## config.mk

```make
export PLATFORM = asap7
export DESIGN_NAME = clb_config_loader
export DESIGN_NICKNAME = d
export VERILOG_FILES = /design/src/rtl/fpga_cfg_pkg.sv /design/src/rtl/cfg_frame_shifter.sv /design/src/rtl/clb_config_loader.sv
export SDC_FILE = /design/constraint.sdc
export NUM_CORES = 1
export LEC_CHECK = 0
export BUFFER_PORTS_ARGS = -buffer_cell BUFx2_ASAP7_75t_R
export CAP_MARGIN = 20
export CORE_MARGIN = 2.5
export CORE_UTILIZATION = 40
export CORNER = TC
export CTS_CLUSTER_DIAMETER = 10
export DETAILED_ROUTE_END_ITERATION = 12
export PLACE_DENSITY = 0.63
export SYNTH_ARGS = -nofsm -noshare
export SYNTH_HDL_FRONTEND = slang
export SYNTH_SLANG_ARGS = --single-unit
```

## constraint.sdc

```tcl
# times in ps, capacitances in fF
create_clock -name clk -period 350 [get_ports clk]
set_input_delay 17.5 -clock clk [delete_from_list [all_inputs] [get_ports clk]]
set_output_delay 17.5 -clock clk [all_outputs]
set_load 3 [all_outputs]
```

## src/rtl/fpga_cfg_pkg.sv

```systemverilog
// Shared definitions for the CLB configuration path: frame layout,
// flip-flop enable encodings and the loader state type.
package fpga_cfg_pkg;

    // Config frame width and field bounds
    localparam int FRAME_W     = 23;
    localparam int OUT_SEL_MSB = 22;
    localparam int OUT_SEL_LSB = 19;
    localparam int OMUX_BIT    = 18;
    localparam int FFEN_MSB    = 17;
    localparam int FFEN_LSB    = 16;
    localparam int LUT_MSB     = 15;
    localparam int LUT_LSB     = 0;

    // Flip-flop enable source encodings
    localparam logic [1:0] FFEN_LEFT   = 2'b00;
    localparam logic [1:0] FFEN_RIGHT  = 2'b01;
    localparam logic [1:0] FFEN_ALWAYS = 2'b10;
    localparam logic [1:0] FFEN_UP     = 2'b11;

    // Loader control states
    typedef enum logic [2:0] {
        IDLE,
        SHIFT,
        WRITE,
        DONE,
        ERROR
    } loader_state_e;

endpackage

```

## src/rtl/cfg_frame_shifter.sv

```systemverilog
// Serial-to-parallel frame assembler. Shifts FRAME_W data bits MSB first,
// then consumes one odd-parity bit. frame_complete/parity_ok are valid in
// the same cycle as the parity transfer so the controller can act on it at
// the following edge.
module cfg_frame_shifter #(
    parameter int FRAME_W = fpga_cfg_pkg::FRAME_W
) (
    input  logic               clk,
    input  logic               rst,
    input  logic               i_bit_en,
    input  logic               i_bit,
    output logic [FRAME_W-1:0] o_frame,
    output logic               o_frame_complete,
    output logic               o_parity_ok
);

    localparam int CNT_W = $clog2(FRAME_W + 1);

    logic [FRAME_W-1:0] r_shift;
    logic [CNT_W-1:0]   r_cnt;
    logic               r_parity;
    logic               w_parity_slot;

    assign w_parity_slot = (r_cnt == CNT_W'(FRAME_W));

    // Shift data bits in at the LSB; the parity slot only closes the frame
    always_ff @(posedge clk) begin
        if (rst) begin
            r_shift  <= '0;
            r_cnt    <= '0;
            r_parity <= 1'b0;
        end else if (i_bit_en) begin
            if (w_parity_slot) begin
                // NOTE: non-blocking assignments keep every register update
                // based on the pre-edge values, independent of statement order.
                r_cnt    <= '0;
                r_parity <= 1'b0;
            end else begin
                r_shift  <= {r_shift[FRAME_W-2:0], i_bit};
                r_cnt    <= r_cnt + 1'b1;
                r_parity <= r_parity ^ i_bit;
            end
        end
    end

    assign o_frame          = r_shift;
    assign o_frame_complete = i_bit_en & w_parity_slot;
    // Odd parity over data plus parity bit must come out as 1
    assign o_parity_ok      = r_parity ^ i_bit;

endmodule

```

## src/rtl/clb_config_loader.sv

```systemverilog
// Configuration loader for the CLB array: receives a serial bitstream,
// checks each frame's parity and writes frames to CLB 0..N_CLB-1 in order
// through a shared bits bus and a one-hot write strobe.
module clb_config_loader #(
    parameter int N_CLB   = 16,
    parameter int FRAME_W = fpga_cfg_pkg::FRAME_W
) (
    input  logic                       clk,
    input  logic                       rst,
    input  logic                       start_i,
    input  logic                       cfg_valid_i,
    input  logic                       cfg_data_i,
    output logic                       cfg_ready_o,
    output logic [FRAME_W-1:0]         bits_o,
    output logic [N_CLB-1:0]           wr_en_o,
    output logic                       busy_o,
    output logic                       done_o,
    output logic                       err_o,
    output logic [$clog2(N_CLB+1)-1:0] frames_ok_o
);

    import fpga_cfg_pkg::*;

    localparam int IDX_W = $clog2(N_CLB);
    localparam int CNT_W = $clog2(N_CLB + 1);
    localparam logic [IDX_W-1:0] LAST_IDX  = IDX_W'(N_CLB - 1);
    localparam logic [N_CLB-1:0] ONE_HOT_0 = N_CLB'(1);

    loader_state_e      r_state;
    logic [IDX_W-1:0]   r_idx;
    logic [N_CLB-1:0]   r_wr_en;
    logic               r_ready;
    logic               r_busy;
    logic               r_done;
    logic               r_err;
    logic [CNT_W-1:0]   r_frames_ok;

    logic               w_bit_en;
    logic               w_frame_complete;
    logic               w_parity_ok;
    logic [FRAME_W-1:0] w_frame;

    // r_ready is high exactly in SHIFT, so this is the transfer qualifier
    assign w_bit_en = cfg_valid_i & r_ready;

    cfg_frame_shifter #(
        .FRAME_W (FRAME_W)
    ) u_shifter (
        .clk              (clk),
        .rst              (rst),
        .i_bit_en         (w_bit_en),
        .i_bit            (cfg_data_i),
        .o_frame          (w_frame),
        .o_frame_complete (w_frame_complete),
        .o_parity_ok      (w_parity_ok)
    );

    // Load sequencing FSM with all status outputs registered
    always_ff @(posedge clk) begin
        if (rst) begin
            r_state     <= IDLE;
            r_idx       <= '0;
            r_wr_en     <= '0;
            r_ready     <= 1'b0;
            r_busy      <= 1'b0;
            r_done      <= 1'b0;
            r_err       <= 1'b0;
            r_frames_ok <= '0;
        end else begin
            // NOTE: the strobe defaults low every cycle, so it can only ever
            // be high for the single cycle spent in WRITE.
            r_wr_en <= '0;
            case (r_state)
                IDLE, DONE, ERROR: begin
                    if (start_i) begin
                        r_state     <= SHIFT;
                        r_idx       <= '0;
                        r_frames_ok <= '0;
                        r_done      <= 1'b0;
                        r_err       <= 1'b0;
                        r_ready     <= 1'b1;
                        r_busy      <= 1'b1;
                    end
                end
                SHIFT: begin
                    if (w_frame_complete) begin
                        r_ready <= 1'b0;
                        if (w_parity_ok) begin
                            r_state     <= WRITE;
                            r_wr_en     <= ONE_HOT_0 << r_idx;
                            r_frames_ok <= r_frames_ok + 1'b1;
                        end else begin
                            r_state <= ERROR;
                            r_err   <= 1'b1;
                            r_busy  <= 1'b0;
                        end
                    end
                end
                WRITE: begin
                    if (r_idx == LAST_IDX) begin
                        r_state <= DONE;
                        r_done  <= 1'b1;
                        r_busy  <= 1'b0;
                    end else begin
                        r_state <= SHIFT;
                        r_idx   <= r_idx + 1'b1;
                        r_ready <= 1'b1;
                    end
                end
                default: begin
                    r_state <= IDLE;
                    r_ready <= 1'b0;
                    r_busy  <= 1'b0;
                end
            endcase
        end
    end

    assign cfg_ready_o = r_ready;
    assign bits_o      = w_frame;
    assign wr_en_o     = r_wr_en;
    assign busy_o      = r_busy;
    assign done_o      = r_done;
    assign err_o       = r_err;
    assign frames_ok_o = r_frames_ok;

endmodule

```

==> summary.md, run 1 <==
| Metric | Value |
|---|---|
| Result of the run | `finished, final reports clean` |
| Die area | `222 um^2` |
| First-pass GRT wire length | `1.22 mm` |
| Max rail drop VDD | `0.00321 V` |
| Net load switching power | `225 uW` |
| Die W | `14.9 um` |
| Detailed Place HPWL | `575 um` |
| Reg2Reg Setup Slack | `57 ps` |
| Core Rows | `35` |
| Setup TNS | `0 ps` |
| Hold Vio Cnt, Final | `0` |
| Final WL | `783 um` |
| Tot GR Track Use | `4.20%` |
| Clk_skew | `5.74 ps` |
| RSZ-0062 raised after global routing | `false` |
| Via count | `2816` |
| Comb power frac | `35.6%` |
| Final setup vio count | `0` |
| Most frequent cells in the layout | `BUFx2, INVx1, DFFHQNx1` |
| Maximum clock rate | `3410 MHz` |
| Critical path launch point type | `flip-flop` |
| Avg WL per Cell | `1.75 um` |
| Warnings, synthesis | `1` |
| Root buf cell | `BUFx2` |
| Worst hold slack | `10.0 ps` |
| Seq pwr share | `40.4%` |
| CP Class | `flip-flop to flip-flop` |
| CP max stage cell | `DFFHQNx1` |
| Mean Syn Cell Area | `0.124 um^2` |
| Synth Register Bits | `61` |
| Grt total ovfl | `0` |
| Hold_sp | `cfg_data_i` |
| Top FF cell, synth | `DFFHQNx1` |
| Post-CTS Resized | `0` |
| CP Cell Sequence | `OR3x1 > OR3x1 > NAND2x1 > OA211x2` |
| IO buf count | `52` |
| Drt pass-1 iters | `6` |
| Seq/Total Area, Yosys | `45.3%` |
| HP Class | `primary input to flip-flop` |
| Synthesized Nets | `322` |
| Worst hold stages | `3` |
| Die Height | `14.9 um` |
| DRT antenna net count | `0` |
| Internal | `458 uW` |
| Most common cell after layout, fill and taps aside | `BUFx2` |
| Switching portion of total power | `32.9%` |
| Worst R2R End | `u_shifter.o_frame[20]` |
| Placer Congestion | `0.514` |
| FF-to-FF Start | `u_shifter.r_cnt[0]` |
| CP Max Fanout | `23` |
| Htree depth | `3` |
| Min cycle time layout | `293 ps` |
| R2r worst-path depth | `4` |
| Worst-Margin Slew | `157 ps` |
| Cell Pwr Density | `14700 nW/um^2` |
| Core ar. | `92.9 um^2` |
| Clk slew on worst S/H paths | `31 ps` |
| Ports | `53` |
| TritonCTS clock tree | `built` |
| Final nets | `377` |
| Worst setup EP type | `flip-flop` |
| CP Data Arrival Time | `341 ps` |
| # Max-Cap Violations | `0` |
| Initial core utilization | `42.3%` |
| Cell mode on critical path | `OR3x1` |
| Tcrit/Tclk final | `83.7%` |
| P_leak | `42.1 nW` |
| Max-slew headroom | `51.1%` |
| Max stage delay on crit path | `72 ps` |
| Cell Area, Synth | `39.3 um^2` |
| Count of different cell masters after synthesis | `27` |
| Max-slew violations | `0` |
| Drt initial violations | `125` |
| Antenna cell count | `0` |
| Clk sinks | `61` |
| Clock share of power | `24.0%` |
| Hold endpoint | `u_shifter.o_frame[0]` |
| Vias/cell | `6.30` |
| Layout cell share with drive strength beyond 1 | `33.2%` |
| Number of global-route vias before repair | `2502` |
| Fraction of registers with async set/reset | `0%` |
| Post-route DRC | `0` |
| CP required | `398 ps` |
| Clock latency at the later pin of the worst-skew pair | `62 ps` |
| Largest net degree at the start of global routing | `45` |
| Synthesized netlist cell count | `317` |
| CTS max path bufs | `2` |
| TritonCTS buffer count | `9` |
| P&R area growth vs syn | `18.2%` |
| Pre-CTS setup slack | `62.2 ps` |
| Post-route setup slack | `57.1 ps` |
[worst max-delay path by stage]
stage	to	from	cells past startpoint	slack (ps)
2_1_floorplan	wr_en_o[9]	u_shifter.r_parity	5	77
3_5_place_dp	u_shifter.o_frame[14]	u_shifter.r_cnt[0]	4	62
3_3_place_gp	wr_en_o[9]	r_state[1]	5	63
5_1_grt	u_shifter.o_frame[20]	u_shifter.r_cnt[0]	4	50
6_report	u_shifter.o_frame[20]	u_shifter.r_cnt[0]	4	57
4_1_cts	u_shifter.o_frame[1]	u_shifter.r_cnt[0]	4	59
[per-layer routing]
layer | part of all wire [%] | routed length [um] | global-route usage, %
M3 | 45 | 354 | 7.35
M2 | 40 | 317 | 9.30
M7 | 0 | 0 | 0
M5 | 4.1 | 32 | 1.63
M4 | 10 | 78 | 2.39
M6 | 0 | 0 | 0
[cells by family after synthesis]
group	count (synthesis)	synth area share [%]
simple gates	95	22.7
buf+inv	83	10.7
xor+xnor	2	0.816
compound gates	76	20.6
flops	61	45.3
[what timing repair did]
action,in CTS,in global routing
hold endpoints to repair,7,0
hold buffers,4,0
setup buffers,0,0
[flip-flops by register name (all words and copies together), names as in the netlist]
register / flops
busy_o: 1
u_shifter.r_cnt: 5
wr_en_o: 16
u_shifter.r_parity: 1
r_idx: 4
err_o: 1
frames_ok_o: 5
u_shifter.o_frame: 23
cfg_ready_o: 1
done_o: 1
r_state: 3
[through the flow]
stage	instance area, um^2	utilization [%]	std cells	power [mW]
after global routing	46.4	50.0	447	0.709
after global placement	44.3	47.7	427	0.530
after detailed placement	44.3	47.7	427	0.530
final	46.4	50.0	447	0.684
after floorplan	39.3	-	317	0.492
after CTS	46.4	50.0	447	0.688
[Yosys cell counts, types with 3 or more instances]
| cell type | instances | area, um^2 |
|---|---|---|
| INVx1 | 64 | 2.80 |
| DFFHQNx1 | 61 | 17.8 |
| AO21x1 | 29 | 2.54 |
| OA211x2 | 29 | 3.38 |
| AND3x1 | 26 | 2.27 |
| BUFx2 | 16 | 1.17 |
| NAND2x1 | 15 | 1.31 |
| OR3x1 | 15 | 1.31 |
| NOR2x1 | 13 | 1.14 |
| AND4x1 | 7 | 0.714 |
| AO32x1 | 6 | 0.700 |
| OA21x2 | 6 | 0.612 |
| OR2x2 | 5 | 0.437 |
| AND2x2 | 3 | 0.262 |
| AND5x1 | 3 | 0.350 |
| OR4x1 | 3 | 0.306 |
| OR5x1 | 3 | 0.350 |
[cell type report]
cell class              count  area [um^2]
flip-flops and latches     61         17.8
clock buffers              15         1.76
repair buffers             62         4.61
multi-input cells         173         17.3
clock inverters             1       0.0729
inverters                  65         2.86
well taps                  70         2.04
fillers                   523         46.4
[power groups by stage]
| stage | Combinational (mW) | Sequential (mW) | Clock (mW) |
|---|---|---|---|
| after floorplan | 0.217 | 0.276 | 0 |
| after CTS | 0.246 | 0.276 | 0.166 |
| final | 0.243 | 0.276 | 0.164 |
| after global placement | 0.244 | 0.285 | 0 |
| after detailed placement | 0.245 | 0.286 | 0 |
| after global routing | 0.258 | 0.278 | 0.173 |
[critical path, delay by kind of cell, from the launching register on]
kind | cells | cell delay (ps)
flops | 1 | 72
simple gates | 3 | 150
compound gates | 1 | 51
No activity file was read; power rests on OpenSTA's default activity.
==> inputs of run 2 (changes only) <==
- ABC_AREA: default -> 1
- PLACE_DENSITY: 0.63 -> 0.65
- clock period: 350 -> 240 ps (I/O delays scaled with it)
==> run 2 against run 1 <==
Via count shrank 2.5%. Clock skew grew 0.44 ps. Clock power grew 44%. Highest routed layer unchanged. The flow now finishes with violations (setup timing). Worst hold slack lost 0.92 ps. Design area grew 14%. Total power grew 65%.
==> summary.md, run 2 <==
| Metric | Value |
|---|---|
| Result of the run | `finished with violations` |
| Failing checks | `setup timing` |
| Warnings, synthesis | `1 (unchanged)` |
| Maximum clock rate | `4140 MHz (+21%)` |
| P_leak | `50.9 nW (+21%)` |
| CP Max Fanout | `5 (-78%)` |
| Tot GR Track Use | `4.12% (-0.081 points)` |
| Hold Vio Cnt, Final | `0 (unchanged)` |
| Most frequent cells in the layout | `INVx1, BUFx2, DFFHQNx1` |
| Core ar. | `102 um^2 (+9.8%)` |
| Die area | `233 um^2 (+4.8%)` |
| Cell Area, Synth | `42.2 um^2 (+7.3%)` |
| Synthesized Nets | `330 (+2.5%)` |
| Clk sinks | `61 (unchanged)` |
| Cell mode on critical path | `NAND2x2` |
| Min cycle time layout | `242 ps (-51.2 ps)` |
| Clk_skew | `6.18 ps (+0.437 ps)` |
| P&R area growth vs syn | `26.1%` |
| Max-slew headroom | `70.4% (+19 points)` |
| Mean Syn Cell Area | `0.130 um^2 (+4.6%)` |
| Post-DP Area | `49.6 um^2 (+12%)` |
| CTS max path bufs | `2 (unchanged)` |
| Top FF cell, synth | `DFFHQNx1` |
| Synthesized netlist cell count | `325 (+2.5%)` |
| Post-route DRC | `0 (unchanged)` |
| IO buf count | `52 (unchanged)` |
| Crit path buffers/inverters | `3 (+3)` |
| Hold_sp | `start_i` |
| Final std cells w/o fill | `501 (+12%)` |
| DRT antenna net count | `0 (unchanged)` |
| Hold endpoint | `r_idx[0]` |
| Worst-Margin Slew | `94.7 ps (-61.9 ps)` |
| CP Cell Sequence | `INVx4 > AND3x4 > NAND2x2 > BUFx3 > NAND2x2 > BUFx6f > NAND3x1 > AOI21x1` |
| R2r worst-path depth | `8 (+4)` |
| First-pass GRT wire length | `1.22 mm (-0.25%)` |
| CP Class | `flip-flop to flip-flop` |
| Clock latency at the later pin of the worst-skew pair | `63 ps (about the same)` |
| WL M3 | `354 um (unchanged)` |
| CP Data Arrival Time | `289 ps (-52 ps)` |
| Fill cells | `567 (+8.4%)` |
| Largest cells by area after synthesis | `DFFHQNx1, OA21x2, INVx1, NOR3x1, AOI21x1` |
| Die Height | `15.3 um (+2.4%)` |
| Clk slew on worst S/H paths | `33 ps (+2 ps)` |
| Count of different cell masters after synthesis | `29 (+7.4%)` |
| HP Class | `primary input to flip-flop` |
| Fraction of registers with async set/reset | `0% (unchanged)` |
| Max rail drop VDD | `0.00509 V (+58%)` |
| RSZ-0062 raised after global routing | `true` |
| Vias/cell | `5.48 (-13%)` |
| Multi-input gate area | `19.9 um^2 (+15%)` |
| Fin util | `52.1% (+2.1 points)` |
| Number of flip-flops in the largest register | `23 (unchanged)` |
| Dominant cell type by area after synthesis | `DFFHQNx1` |
| Antenna cell count | `0 (unchanged)` |
| Placed insts | `467 (+9.4%)` |
| Detailed Place HPWL | `590 um (+2.6%)` |
| CP max stage cell | `DFFHQNx1` |
| FF/Latch Area | `17.8 um^2 (unchanged)` |
| TritonCTS clock tree | `built` |
| Drt initial violations | `49 (-61%)` |
| Final setup vio count | `3 (+3)` |
| Reg2Reg Setup Slack | `-2 ps (-59 ps)` |
| CP required | `287 ps (-111 ps)` |
| Layout cell share with drive strength beyond 1 | `44.3% (+11 points)` |
| Htree depth | `3 (unchanged)` |
| Routed M4 length | `65 um (-17%)` |
| Seq/Total Area, Yosys | `42.2% (-3.1 points)` |
| Largest net degree at the start of global routing | `35 (-22%)` |
| Max stage delay on crit path | `73 ps (about the same)` |
| Via count | `2745 (-2.5%)` |
| Grt total ovfl | `0 (unchanged)` |
| Drt pass-1 iters | `2 (-4)` |
| Post-synth top area share | `42.2% (-3.1 points)` |
| Most common cell after layout, fill and taps aside | `INVx1` |
| Number of global-route vias before repair | `2544 (+1.7%)` |
| Worst R2R End | `frames_ok_o[1]` |
| Top post-synthesis cells by count | `INVx1, DFFHQNx1, OA21x2` |
| Synth Register Bits | `61 (unchanged)` |
| Root buf cell | `BUFx2` |
| Pre-CTS setup slack | `-2.16 ps (-64.4 ps)` |
| Top-count cell post-synth | `INVx1` |
| Critical path launch point type | `flip-flop` |
| Avg WL per Cell | `1.55 um (-12%)` |
| Die W | `15.3 um (+2.4%)` |
| Ports | `53 (unchanged)` |
| Worst hold stages | `5 (+2)` |
| # Max-Cap Violations | `0 (unchanged)` |
| Final WL | `775 um (-1.0%)` |
| Placer Congestion | `0.521 (+1.4%)` |
| Final nets | `427 (+13%)` |
| Worst setup EP type | `flip-flop` |
| Cell family with most CP delay | `simple AND/OR/NAND/NOR gates` |
| Cell Pwr Density | `21200 nW/um^2 (+44%)` |
| Post-route setup slack | `-1.74 ps (-58.8 ps)` |
| Core Rows | `37 (+5.7%)` |
| Tcrit/Tclk final | `101% (+17 points)` |
| Initial core utilization | `41.3% (-0.97 points)` |
| FF-to-FF Start | `r_state[0]` |
| Max-slew violations | `0 (unchanged)` |
| Final instance area | `53.2 um^2 (+14%)` |
| M2 Wirelength | `328 um (+3.5%)` |
| TritonCTS buffer count | `9 (unchanged)` |
-- run 2: per-stage QoR --
step / total power [mW] / hold WS, ps / TNS, ps
after global routing: 1.17 / 4.88 / -42.4
final: 1.13 / 9.08 / -3.67
after floorplan: 0.749 / 22.8 / -37.1
after CTS: 1.11 / 1.02 / 0
after detailed placement: 0.874 / 42.2 / -2.16
after global placement: 0.872 / 42.2 / 0
-- run 2: kinds of logic after synthesis --
group	after synthesis	share of synthesized area (%)
compound gates	88	22.3
buf+inv	88	11.0
simple gates	85	23.3
flops	61	42.2
xor+xnor	3	1.14
-- run 2: layout make-up --
type                            count  share of cell area [%]
Timing Repair Buffer               97                    15.2
Tap cell                           74                    4.06
Multi-Input combinational cell    177                    37.4
Clock inverter                      1                   0.137
Clock buffer                       15                    3.24
Inverter                           76                    6.53
Sequential cell                    61                    33.5
-- run 2: per-layer routing --
layer / part of all wire (%) / vias to the layer above / track usage, %
M1: - / 1219 / -
M2: 42 / 1402 / 8.73
M3: 46 / 90 / 7.55
M4: 8.4 / 34 / 2.51
M5: 3.5 / 0 / 1.46
M6: 0 / 0 / 0
M7: 0 / - / 0
-- run 2: power breakdown --
group / leakage, nW / internal [mW] / switching [mW]
Combinational: 35.2 / 0.218 / 0.271
Clock: 2.19 / 0.124 / 0.112
Sequential: 13.5 / 0.380 / 0.0232
-- run 2: worst max path at each step --
| stage | from | to | slack, ps | cells past startpoint |
|---|---|---|---|---|
| floorplan | r_state[0] | wr_en_o[0] | -4 | 7 |
| global placement | r_state[2] | r_idx[3] | 5 | 7 |
| detailed placement | r_state[2] | r_idx[3] | -2 | 7 |
| CTS | r_state[0] | r_idx[3] | 0.6 | 7 |
| global route | r_state[0] | r_idx[3] | -10 | 7 |
| finish | r_state[0] | frames_ok_o[1] | -2 | 8 |
-- run 2: worst reg2reg max path: stages, from the launching register on --
cell      delay, ps
DFFHQNx1         73
INVx4            16
AND3x4           33
NAND2x2          12
BUFx3            21
NAND2x2          19
BUFx6f           26
NAND3x1          12
AOI21x1          13
-- run 2: what timing repair did --
item | 4_1_cts | 5_1_grt
resized for setup | 1 | 7
endpoints found under the hold margin | 12 | 2
hold buffers | 5 | 2
endpoints found under the setup margin | 7 | 37
pin swaps | 0 | 5
setup buffers | 1 | 8
gates cloned | 0 | 2
==> inputs of run 3 (changes only) <==
- ABC_AREA: 1 -> default
- PLACE_DENSITY: 0.65 -> default
==> run 3 against run 2 <==
The flow still finishes with violations (setup timing). Total power decreased by 2.3%. Clock-buffer cell count increased by 1. Fmax decreased by 5.9%. Die area decreased by 4.6%. Clock power increased by 9.7%. First-iteration DRC count increased by 47%. Routed wire length increased by 13%. Core utilization increased by 3.2 points. Flip-flop and latch count unchanged. Critical endpoint is now wr_en_o[12].
==> summary.md, run 3 (synthesis results as in run 1) <==
| Metric | Value |
|---|---|
| P_leak | `51.7 nW (+1.7%)` |
| Pre-CTS setup slack | `-31.7 ps (-29.6 ps)` |
| Final nets | `419 (-1.9%)` |
| Clk sinks | `61 (unchanged)` |
| # Max-Cap Violations | `0 (unchanged)` |
| GRT busiest layer | `M2` |
| DRT antenna net count | `0 (unchanged)` |
| CP Max Fanout | `4 (-1)` |
| Drt pass-1 iters | `3 (+1)` |
| Max-slew headroom | `82.1% (+12 points)` |
| Cell Pwr Density | `21500 nW/um^2 (+1.1%)` |
| Via count | `3059 (+11%)` |
| Critical path launch point type | `flip-flop` |
| Final instance area | `51.4 um^2 (-3.4%)` |
| Setup TNS | `-273 ps (-269 ps)` |
| Power, Total | `1.10 mW (-2.3%)` |
| CP Class | `flip-flop to flip-flop` |
| CP required | `289 ps (+2 ps)` |
| HP Class | `primary input to flip-flop` |
| Number of global-route vias before repair | `2761 (+8.5%)` |
| Worst-Margin Slew | `57.2 ps (-37.5 ps)` |
| Most common cell after layout, fill and taps aside | `BUFx2` |
| Final std cells w/o fill | `489 (-2.4%)` |
| Avg WL per Cell | `1.79 um (+16%)` |
| Tcrit/Tclk final | `107% (+6.3 points)` |
| Drt initial violations | `72 (+47%)` |
| CP Data Arrival Time | `306 ps (+17 ps)` |
| Htree depth | `3 (unchanged)` |
| Min cycle time layout | `257 ps (+15.2 ps)` |
| Antenna cell count | `0 (unchanged)` |
| Core ar. | `92.9 um^2 (-8.9%)` |
| Grt M2 use | `10.3% (+1.6 points)` |
| Clk slew on worst S/H paths | `33 ps (about the same)` |
| Die W | `14.9 um (-2.3%)` |
| Die area | `222 um^2 (-4.6%)` |
| Largest net degree at the start of global routing | `45 (+29%)` |
| Root buf cell | `BUFx2` |
| Hold Vio Cnt, Final | `0 (unchanged)` |
| Fill cells | `519 (-8.5%)` |
| Failing checks | `setup timing` |
| Most frequent cells in the layout | `BUFx2, INVx1, DFFHQNx1` |
| Final WL | `874 um (+13%)` |
| P&R area growth vs syn | `30.7%` |
| IO buf count | `52 (unchanged)` |
| Number of flip-flops in the largest register | `23 (unchanged)` |
| Vias/cell | `6.26 (+14%)` |
| Detailed Place HPWL | `626 um (+6.1%)` |
| Max rail drop VDD | `0.00514 V (+1.0%)` |
| Placer Congestion | `0.520 (-0.17%)` |
| Fin util | `55.3% (+3.2 points)` |
| Clk_skew | `6.27 ps (+0.0865 ps)` |
| Placed insts | `457 (-2.1%)` |
| Core Rows | `35 (-5.4%)` |
| First-pass GRT wire length | `1.36 mm (+12%)` |
| Global-route track usage on M4 | `1.98% (-0.52 points)` |
| Layout cell share with drive strength beyond 1 | `42.0% (-2.3 points)` |
| RSZ-0062 raised after global routing | `true` |
| Worst hold slack | `10.5 ps (+1.42 ps)` |
| Grt total ovfl | `0 (unchanged)` |
| Maximum clock rate | `3890 MHz (-5.9%)` |
| Post-route setup slack | `-16.9 ps (-15.2 ps)` |
| CTS max path bufs | `2 (unchanged)` |
| Tot GR Track Use | `4.69% (+0.57 points)` |
| Final setup vio count | `34 (+31)` |
| TritonCTS buffer count | `9 (unchanged)` |
| Post-DP Area | `47.2 um^2 (-4.9%)` |
| Die Height | `14.9 um (-2.3%)` |
| Post-route DRC | `0 (unchanged)` |
| Worst setup EP type | `flip-flop` |
| Clock latency at the later pin of the worst-skew pair | `63 ps (about the same)` |
| M3 Track Usage GR | `8.69% (+1.1 points)` |
| TritonCTS clock tree | `built` |
| Result of the run | `finished with violations` |
| Initial core utilization | `42.3% (+0.97 points)` |
| Max-slew violations | `0 (unchanged)` |
| Ports | `53 (unchanged)` |
==> run 3: path summary, 6_finish.rpt <==
check / start / end / slack, ps / depth (start not counted)
worst max-delay path: u_shifter.r_parity / wr_en_o[12] / -17 / 6
worst min-delay path: cfg_valid_i / u_shifter.r_cnt[0] / 11 / 5
worst max register to register: u_shifter.r_parity / wr_en_o[12] / -17 / 6
worst min register to register: done_o / done_o / 59 / 1
==> run 3: timing repair <==
action	CTS	global route
setup endpoints to repair	47	49
cloned	2	2
resized for setup	12	6
hold endpoints to repair	6	0
hold buffers	4	0
setup buffers	4	4
pin swaps	19	11
==> run 3: metal layers <==
| metal | part of all wire (%) | wire, um |
|---|---|---|
| M2 | 41 | 357 |
| M3 | 47 | 408 |
| M4 | 8.0 | 70 |
| M5 | 4.2 | 37 |
| M6 | 0 | 0 |
| M7 | 0 | 0 |
==> run 3: worst max-delay path, cell delays in order (launching register included) <==
cell and delay, ps:
DFFHQNx1 61, BUFx3 25, XNOR2x2 30, AND3x4 29
AND5x2 42, AND3x4 31, AND3x1 24
==> run 3: report_power, final <==
part	internal (mW)	switching (mW)
clock	0.150	0.109
combinational	0.228	0.226
sequential	0.371	0.0179
==> run 3: final cells by class <==
| type | instances | area [um^2] | share of cell area [%] |
|---|---|---|---|
| Sequential cell | 61 | 17.8 | 34.6 |
| Tap cell | 70 | 2.04 | 3.97 |
| Timing Repair Buffer | 101 | 8.46 | 16.5 |
| Clock buffer | 16 | 2.01 | 3.92 |
| Inverter | 65 | 2.86 | 5.56 |
| Multi-Input combinational cell | 176 | 18.2 | 35.5 |
